### config.mk
export PLATFORM = asap7
export DESIGN_NAME = mem_arbiter
export DESIGN_NICKNAME = d
export VERILOG_FILES = /design/src/rtl/mem_arb_pkg.sv /design/src/rtl/mem_arb_pick.sv /design/src/rtl/mem_arbiter.sv
export SDC_FILE = /design/constraint.sdc
export NUM_CORES = 1
export LEC_CHECK = 0
export BUFFER_PORTS_ARGS = -buffer_cell BUFx2_ASAP7_75t_R
export CAP_MARGIN = 15
export CORE_MARGIN = 1
export CORE_UTILIZATION = 32
export CORNER = WC
export CTS_BUF_LIST = BUFx2_ASAP7_75t_R
export CTS_CLUSTER_SIZE = 16
export DETAILED_ROUTE_END_ITERATION = 8
export PLACE_DENSITY = 0.8
export SYNTH_ARGS = -nofsm -noshare
export SYNTH_HDL_FRONTEND = slang
export SYNTH_SLANG_ARGS = --single-unit
export TNS_END_PERCENT = 30
### constraint.sdc
# times in ps, capacitances in fF
create_clock -name CLK -period 265 [get_ports CLK]
set_clock_uncertainty 20 [all_clocks]
set_input_delay 13.25 -clock CLK [delete_from_list [all_inputs] [get_ports CLK]]
set_output_delay 13.25 -clock CLK [all_outputs]
set_load 0.5 [all_outputs]
### src/rtl/mem_arb_pkg.sv
// Shared types for the two-requester memory arbiter: FSM and owner encodings, default widths.
// No logic; latency n/a.
// Backpressure n/a.
package mem_arb_pkg;

    localparam int MEM_ARB_ADDR_W = 16;
    localparam int MEM_ARB_DATA_W = 16;

    typedef enum logic [1:0] {
        IDLE  = 2'b00,
        ISSUE = 2'b01,
        RESP  = 2'b10
    } state_t;

    typedef enum logic {
        OWN_CPU = 1'b0,
        OWN_DMA = 1'b1
    } owner_t;

endpackage

### src/rtl/mem_arb_pick.sv
// Grant selection between CPU and DMA requests (MEM_ARB_RR_EN selects round-robin ties).
// Latency: combinational, zero cycles.
// Backpressure: none; the caller samples grant_dma only when it is free to start an access.
module mem_arb_pick
    import mem_arb_pkg::*;
(
    input  logic cpu_req,
    input  logic dma_req,
    input  logic last_grant,
    output logic grant_dma
);

`ifdef MEM_ARB_RR_EN
    // On a tie the requester that did not win last time gets the grant.
    assign grant_dma = dma_req & (~cpu_req | (last_grant == OWN_CPU));
`else
    // Fixed priority: CPU always wins a tie, so the last-grant history is not needed.
    logic unused_last_grant;
    assign unused_last_grant = last_grant;
    assign grant_dma         = dma_req & ~cpu_req;
`endif

endmodule

### src/rtl/mem_arbiter.sv
// Two-requester (CPU, DMA) single-port memory arbiter; MEM_ARB_RR_EN enables round-robin ties.
// Latency: request seen in IDLE at edge N -> mem_en in cycle N+1, ack + rdata in cycle N+2.
// Backpressure: requesters hold req until their one-cycle ack; one access per three cycles.
module mem_arbiter
    import mem_arb_pkg::*;
#(
    parameter int ADDR_W = MEM_ARB_ADDR_W,
    parameter int DATA_W = MEM_ARB_DATA_W
) (
    input  logic              CLK,
    input  logic              RST,
    input  logic              cpu_req,
    input  logic              cpu_we,
    input  logic [ADDR_W-1:0] cpu_addr,
    input  logic [DATA_W-1:0] cpu_wdata,
    output logic [DATA_W-1:0] cpu_rdata,
    output logic              cpu_ack,
    input  logic              dma_req,
    input  logic              dma_we,
    input  logic [ADDR_W-1:0] dma_addr,
    input  logic [DATA_W-1:0] dma_wdata,
    output logic [DATA_W-1:0] dma_rdata,
    output logic              dma_ack,
    output logic              mem_en,
    output logic              mem_we,
    output logic [ADDR_W-1:0] mem_addr,
    output logic [DATA_W-1:0] mem_wdata,
    input  logic [DATA_W-1:0] mem_rdata
);

    state_t state_q, state_d;
    owner_t owner_q, owner_d;
    owner_t last_grant_q, last_grant_d;
    logic   grant_dma;

    mem_arb_pick u_pick (
        .cpu_req    (cpu_req),
        .dma_req    (dma_req),
        .last_grant (last_grant_q),
        .grant_dma  (grant_dma)
    );

    // State, owner and tie-break history; last grant starts at DMA so CPU wins the first tie.
    always_ff @(posedge CLK or negedge RST) begin
        if (!RST) begin
            state_q      <= IDLE;
            owner_q      <= OWN_CPU;
            last_grant_q <= OWN_DMA;
        end else begin
            state_q      <= state_d;
            owner_q      <= owner_d;
            last_grant_q <= last_grant_d;
        end
    end

    // Next state and all outputs; everything is zero unless the current state drives it.
    always_comb begin
        state_d      = state_q;
        owner_d      = owner_q;
        last_grant_d = last_grant_q;
        mem_en       = 1'b0;
        mem_we       = 1'b0;
        mem_addr     = '0;
        mem_wdata    = '0;
        cpu_ack      = 1'b0;
        cpu_rdata    = '0;
        dma_ack      = 1'b0;
        dma_rdata    = '0;
        case (state_q)
            IDLE: begin
                if (cpu_req || dma_req) begin
                    owner_d      = grant_dma ? OWN_DMA : OWN_CPU;
                    last_grant_d = grant_dma ? OWN_DMA : OWN_CPU;
                    state_d      = ISSUE;
                end
            end
            ISSUE: begin
                // The transaction is committed: a dropped req no longer matters.
                mem_en = 1'b1;
                if (owner_q == OWN_DMA) begin
                    mem_we    = dma_we;
                    mem_addr  = dma_addr;
                    mem_wdata = dma_wdata;
                end else begin
                    mem_we    = cpu_we;
                    mem_addr  = cpu_addr;
                    mem_wdata = cpu_wdata;
                end
                state_d = RESP;
            end
            RESP: begin
                if (owner_q == OWN_DMA) begin
                    dma_ack   = 1'b1;
                    dma_rdata = mem_rdata;
                end else begin
                    cpu_ack   = 1'b1;
                    cpu_rdata = mem_rdata;
                end
                state_d = IDLE;
            end
            default: begin
                state_d = IDLE;
            end
        endcase
    end

endmodule

; Yosys cells after proc, flatten, opt, wreduce, memory -nomap -nowiden
; Cells that the tools add are included.
[word_totals]
in_bits = 86
ff_bits = 3
elab_cells = 28
out_inout_bits = 68
[op_classes]
reduce_logical = 3
n_eq_ne = 3
muxes = 18
n_bitwise = 2
[ops]
columns = cell, n
row1 = 16-bit 2-to-1 mux, 8
row2 = 1-bit 2-to-1 mux, 8
row3 = 2-bit case mux with 2 select lines, 1
row4 = "2-bit by 1-bit equality test with 1-bit output, second input constant", 1
row5 = "2-bit equality test, second input constant", 1
row6 = 2-bit logical NOT, 1
row7 = 2-bit 2-to-1 mux, 1
row8 = "2-bit inequality test, second input constant", 1
row9 = 2-bit AND reduction, 1
row10 = 1-bit AND, 1
row11 = 1-bit logical OR, 1
row12 = 1-bit inverter, 1

; Longest topological paths before layout
; Gate-level depths: netlist (run 1).
[depth]
depth_word = 3
depth_mapped = 4
depth_no_buf = 3

; Modules after synthesis
; Synthesis (run 1) repeated with hierarchy kept, for this count alone.
[hier_totals]
hier_cells = 161
area_unflattened_um2 = 15.644
[by_module_without_submodules]
columns = module, instances, area_per_inst_um2, cells_per_inst, seq_area_each_um2
row1 = mem_arbiter, 1, 15.440, 159, 1.516
row2 = mem_arb_pick, 1, 0.204, 2, 0.000

; Worst setup path before layout (run 1)
; Ideal clock, no wire load.
[synth_timing]
kind = reg2out
from = reg owner_q
to = out mem_addr[11]
stages_incl_launch_ff = 5
slack_ps = -42.3
arrival_time_ps = 274.1
path_cell_list = DFFASRHQNx1 > BUFx3 > AND2x2 > AO21x1 > AND2x2
[synth_via]
elab_chain_len = 2
[synth_rtl]
columns = item, line_no
row1 = "start, declared", mem_arbiter.sv:32  ; owner_t owner_q, owner_d;
row2 = "start signal, assigned", mem_arbiter.sv:51  ; owner_q <= owner_d;
row3 = 16-bit 2-to-1 mux, mem_arbiter.sv:80  ; if (owner_q == OWN_DMA) begin
row4 = 16-bit 2-to-1 mux, mem_arbiter.sv:69  ; case (state_q)
row5 = "end, declared", mem_arbiter.sv:26  ; output logic [ADDR_W-1:0] mem_addr,
; No other way between the ends.

; Final worst setup path (run 1)
[layout_timing]
from = reg owner_q
to = out mem_addr[5]
; Same word-level chain as after synthesis.

==> metrics.txt, run 1 <==
pwr dens 14700 mW/mm^2; TritonCTS clock tree built; cell taking the most area after synthesis AND2x2; worst path bufs/invs 4; Seq/Total Area, Yosys 0.0734; hold slack final 2.37 ps; remaining antenna violation count 0; initial DRC count 42; post-synthesis cell type count 19; max cap viols 0; Overflow after GRT 0; Vias 2050; Worst path max stage delay between 80 and 90 ps; Max clock buf depth 2; Inst Count DP 362; CP delay by family, top buffers and inverters; CP max-delay cell DFFASRHQNx1; GRT Total Usage 0.0849; drc violations 0; final hold violations 0; Clock transition at path regs 14 ps; Initial Util 0.332; largest net degree at the start of global routing 36; Fill cells roughly 280; global-route wire length before repair about 880 microns; Nets around 400; failing checks setup timing; CP Data Required Time 232 ps; Final Cell Area 29.2 sq um; final setup margin -103 ps; mean routed wirelength per cell 1.57 microns; fin crit period about 370 ps; Leak Pwr approximately 0.47 uW; row cnt 25; Inserted Clock Buffers 3; Max IR drop VDD 5.43 mV; fmax 2.72 GHz; fin cells 371; vias in the first global route 1971; I/O pin total between 150 and 200; status finished with violations; Reg area ~1.1 sq um; multi-input logic area 12.7 sq um; Setup CP Type register to output port; number of synthesized register bits 3; 1st-pass router iterations 4; cells along the critical path BUFx6f > INVx6 > BUFx12f > AO21x1 > AND2x2 > BUFx2; Syn Inst Count 163; Critical Path Fanout Max 20; Slew Limit Fails 0; nature of the critical path endpoint output port; DP Area 27.9 sq um; Worst-Margin Slew between 90 and 100 ps; dominant cells by area after synthesis AND2x2 (38%), AO21x1 (19%), AND3x1 (13%), DFFASRHQNx1 (7.3%), AND3x2 (6.6%); period utilization 1.39; port bufs 153; chip height 8.96 microns; fraction of layout instances using a drive strength above 1 0.794; RSZ-0062 raised after global routing yes; Die X 8.96 microns; Yosys top cell area share 0.379; final wirelength 581 microns; Syn-to-layout area delta 88.7%; worst min path class input pin to asynchronous set/reset pin; Sink Count 3; Setup crit start kind register; worst rel slew slack 0.694; Vias/cell 5.53; Core ar. around 47 sq um; yosys warns 1; Clock Latency Late Sink 50 ps; antenna cells 0; Avg Cell Area, Syn 0.0950 sq um; crit path DAT ~330 ps; Die ar. 80.2 sq um; H-Tree Depth 1; post-CTS setup buffer count 0; hpwl dp roughly 500 microns; post-synthesis cell area 15.5 sq um; Setup Viol. Count Final 69; CTS root buf BUFx2; gpl congestion 0.524
## path summary, 6_finish.rpt
kind / startpoint / endpoint / slack [ps] / depth (start not counted)
worst min-delay path: RST / state_q[1] / 2 / 4
min in group CLK: cpu_req / owner_q / 9 / 4
max in group asynchronous: RST / state_q[1] / 205 / 4
worst max register to register: state_q[0] / owner_q / -28 / 4
worst min register to register: state_q[0] / state_q[1] / 121 / 2
worst max-delay path: owner_q / mem_addr[5] / -103 / 6
## timing repair
item,in CTS,in global routing
resized for setup,12,22
hold buffers,5,0
pin swaps,7,8
endpoints found under the hold margin,5,0
endpoints found under the setup margin,70,70
## power breakdown
group | total [uW] | internal, uW | switching, uW
combinational | 388 | 231 | 156
sequential | 24.5 | 18.3 | 6.27
clock | 16.9 | 11.7 | 5.18
total | 429 | 261 | 167
## final cells by class
class                      count  area share
timing repair buffer         168       0.455
multi-input combinational    140       0.435
tap                           50      0.0499
sequential                     3      0.0389
clock buffer                   4     0.00998
inverter                       3     0.00749
tie                            3     0.00449
## metrics by stage
step	utilization	worst slack, ps	TNS, ps	total power, uW
6_report	0.626	-103	-6374	429
5_1_grt	0.626	-115	-7184	450
2_1_floorplan	-	-42.3	-1971	289
3_3_place_gp	0.598	-56.3	-3328	392
4_1_cts	0.616	-107	-6621	417
3_5_place_dp	0.598	-58.6	-3448	395
## worst min-delay path, delay by kind of cell
family,cells,cell delay [ps]
buffers and inverters,4,93
## per-layer routing
layer	up-vias	wire [microns]	GRT usage
M7	-	0	0
M2	924	175	0.159
M3	190	250	0.164
M6	0	0	0
M5	0	56	0.0445
M4	83	99	0.0493
M1	853	-	-
## cell usage in the layout, fill, tap and decap left out, types with 2 or more instances in the layout
cell	count
AND2x2	67
TIEHIx1	3
DFFASRHQNx1	3
AND3x2	10
AO21x1	33
BUFx3	28
BUFx2	137
AND3x1	23
BUFx6f	6
AND2x4	2
## cells by family (layout without fill, tap and decap cells)
family,after synthesis,in the layout,synth area share
AOI/OAI and AO/OA,35,35,0.202
and+or+nand+nor,105,105,0.619
other,1,3,0.00282
buffers and inverters,19,175,0.104
DFF,3,3,0.0734
## state kept, by name (all words and copies together) (netlist names)
| name | cells |
|---|---|
| owner_q | 1 |
| state_q | 2 |
## synthesized netlist by cell type
cell / count
NAND3x1: 1
BUFx3: 5
AO21x1: 33
AND3x1: 23
BUFx2: 8
OA211x2: 1
BUFx4f: 1
TIEHIx1: 1
NOR2x2: 1
INVx3: 1
AND2x2: 67
AO32x1: 1
AND3x2: 10
NOR2x1: 1
DFFASRHQNx1: 3
AND2x4: 2
BUFx6f: 2
INVx2: 1
INVx1: 1
Note: power is estimated with default switching activity, not from simulation.
==> run 2: changes to the inputs <==
Settings changed: CORE_UTILIZATION 32 to 31, CTS_BUF_LIST BUFx2_ASAP7_75t_R to BUFx16f_ASAP7_75t_R, GPL_ROUTABILITY_DRIVEN set to 1, PLACE_DENSITY 0.8 to 0.78.
==> metrics.txt, run 2 (same netlist as run 1, synthesis figures left out) <==
final setup margin -97.9 ps; largest registers state_q x2, owner_q x1; Vias 2066; Hold EP state_q[0]; most used cell, CP AND2x2; Inst Count DP 363; RSZ-0062 raised after global routing yes; Nets 411; remaining antenna violation count 0; Critical Path Fanout Max 15; Worst-Margin Slew between 90 and 100 ps; Inserted Clock Buffers 3; gpl congestion 0.531; Placement Setup Slack -59.3 ps; antenna cells 0; Clock Latency Late Sink about 46 ps; Slew Limit Fails 0; Worst path max stage delay 87 ps; 1st-pass router iterations 2; final hold violations 0; global-route wire length before repair 883 microns; Global Route M4 Usage 0.0383; row cnt 25; TritonCTS clock tree built; H-Tree Depth 1; R2R cell count 4; critical hold path startpoint dma_req; Max clock buf depth 2; I/O pin total 154; initial DRC count 30; Setup Viol. Count Final 69; reg2reg start state_q[0]; CP delay by family, top buffers and inverters; R2R Path End owner_q; commonest non-fill, non-tap cell in the layout BUFx2; Syn-to-layout area delta 95.8%; hpwl dp between 500 and 600 microns; Die ar. 82.2 sq um; Setup CP Type register to output port; port bufs approximately 150; cells along the critical path BUFx6f > BUFx12f > AND2x2 > AO21x1 > AND2x2 > BUFx2; Max IR drop VDD 4.81 mV; most frequent cells in the layout BUFx2 (142), AND2x2 (67), AO21x1 (33); worst rel slew slack 0.697; fraction of layout instances using a drive strength above 1 0.793; max FFs per register 2; Core ar. 47.4 sq um; Clock transition at path regs 9 ps; Setup crit start kind register; Leak Pwr 0.493 uW; Die X 9.07 microns; CP max-delay cell DFFASRHQNx1; worst min path class input pin to register; status finished with violations; nature of the critical path endpoint output port; chip height 9.07 microns; M3 Track Usage GR 0.167; mean routed wirelength per cell around 1.6 microns; CTS root buf BUFx16f; WHS Path Cells 2; r2r setup slk -28 ps; crit path DAT 330 ps; most used routing layer M3; worst path bufs/invs 3; period utilization 1.37; fin cells 374; failing checks setup timing; Initial Util 0.327; fmax 2.76 GHz; routing usage on M2 0.147; final wirelength roughly 600 microns; largest net degree at the start of global routing 35; max cap viols 0; drc violations 0; pwr dens around 17000 mW/mm^2; Overflow after GRT 0; Vias/cell 5.52; vias in the first global route 2102; largest register by flop count state_q; GRT Total Usage 0.0846; fin crit period 363 ps; CP Data Required Time around 230 ps; Sink Count 3
[run 2: final cells by class]
class	count	area, sq um
timing repair buffer	171	13.6
clock inverter	1	0.0437
inverter	3	0.175
fill	302	17.1
multi-input combinational	140	12.8
tap	50	1.46
clock buffer	3	0.962
sequential	3	1.14
tie	3	0.131
[run 2: stage by stage]
step | TNS [ps] | total power (uW) | utilization | cell area [sq um] | hold slack (ps)
4_1_cts | -5969 | 492 | 0.630 | 29.8 | 1.90
3_3_place_gp | -3080 | 397 | 0.592 | 28.1 | -11.9
6_report | -5959 | 500 | 0.640 | 30.3 | 2.08
2_1_floorplan | -1971 | 289 | - | 15.6 | -35.0
5_1_grt | -6592 | 522 | 0.640 | 30.3 | 2.25
3_5_place_dp | -3204 | 401 | 0.592 | 28.1 | -11.7
[run 2: worst register-to-register path: stages, from the launching register on]
cell	delay, ps
DFFASRHQNx1	117
BUFx3	51
NAND3x1	14
AO32x1	45
INVx1	13
[run 2: layer usage]
| layer | up-vias | wire length [microns] |
|---|---|---|
| M1 | 859 | - |
| M2 | 921 | 170 |
| M3 | 195 | 249 |
| M4 | 91 | 88 |
| M5 | 0 | 85 |
| M6 | 0 | 0 |
| M7 | - | 0 |
[run 2: how the worst max path moves through the flow]
stage | startpoint | to | slack (ps) | cells after the start
detailed placement | owner_q | mem_addr[4] | -59 | 5
global placement | owner_q | mem_addr[10] | -54 | 5
global route | owner_q | mem_addr[10] | -107 | 6
finish | owner_q | mem_wdata[5] | -98 | 6
floorplan | owner_q | mem_addr[11] | -42 | 4
CTS | owner_q | mem_addr[4] | -98 | 6
[run 2: what timing repair did]
item                                   in CTS  in global routing
pin swaps                                   0                 12
setup endpoints to repair                  70                 69
endpoints found under the hold margin       4                  0
setup buffers                               1                  0
hold buffers                                4                  0
gates cloned                                2                  0
resized for setup                           5                 21
[run 2: power by group]
| part | total (uW) | internal, uW | switching [uW] |
|---|---|---|---|
| clock network | 71.7 | 61.3 | 10.4 |
| registers | 24.2 | 18.3 | 5.85 |
| logic | 405 | 244 | 160 |
| total | 500 | 324 | 176 |
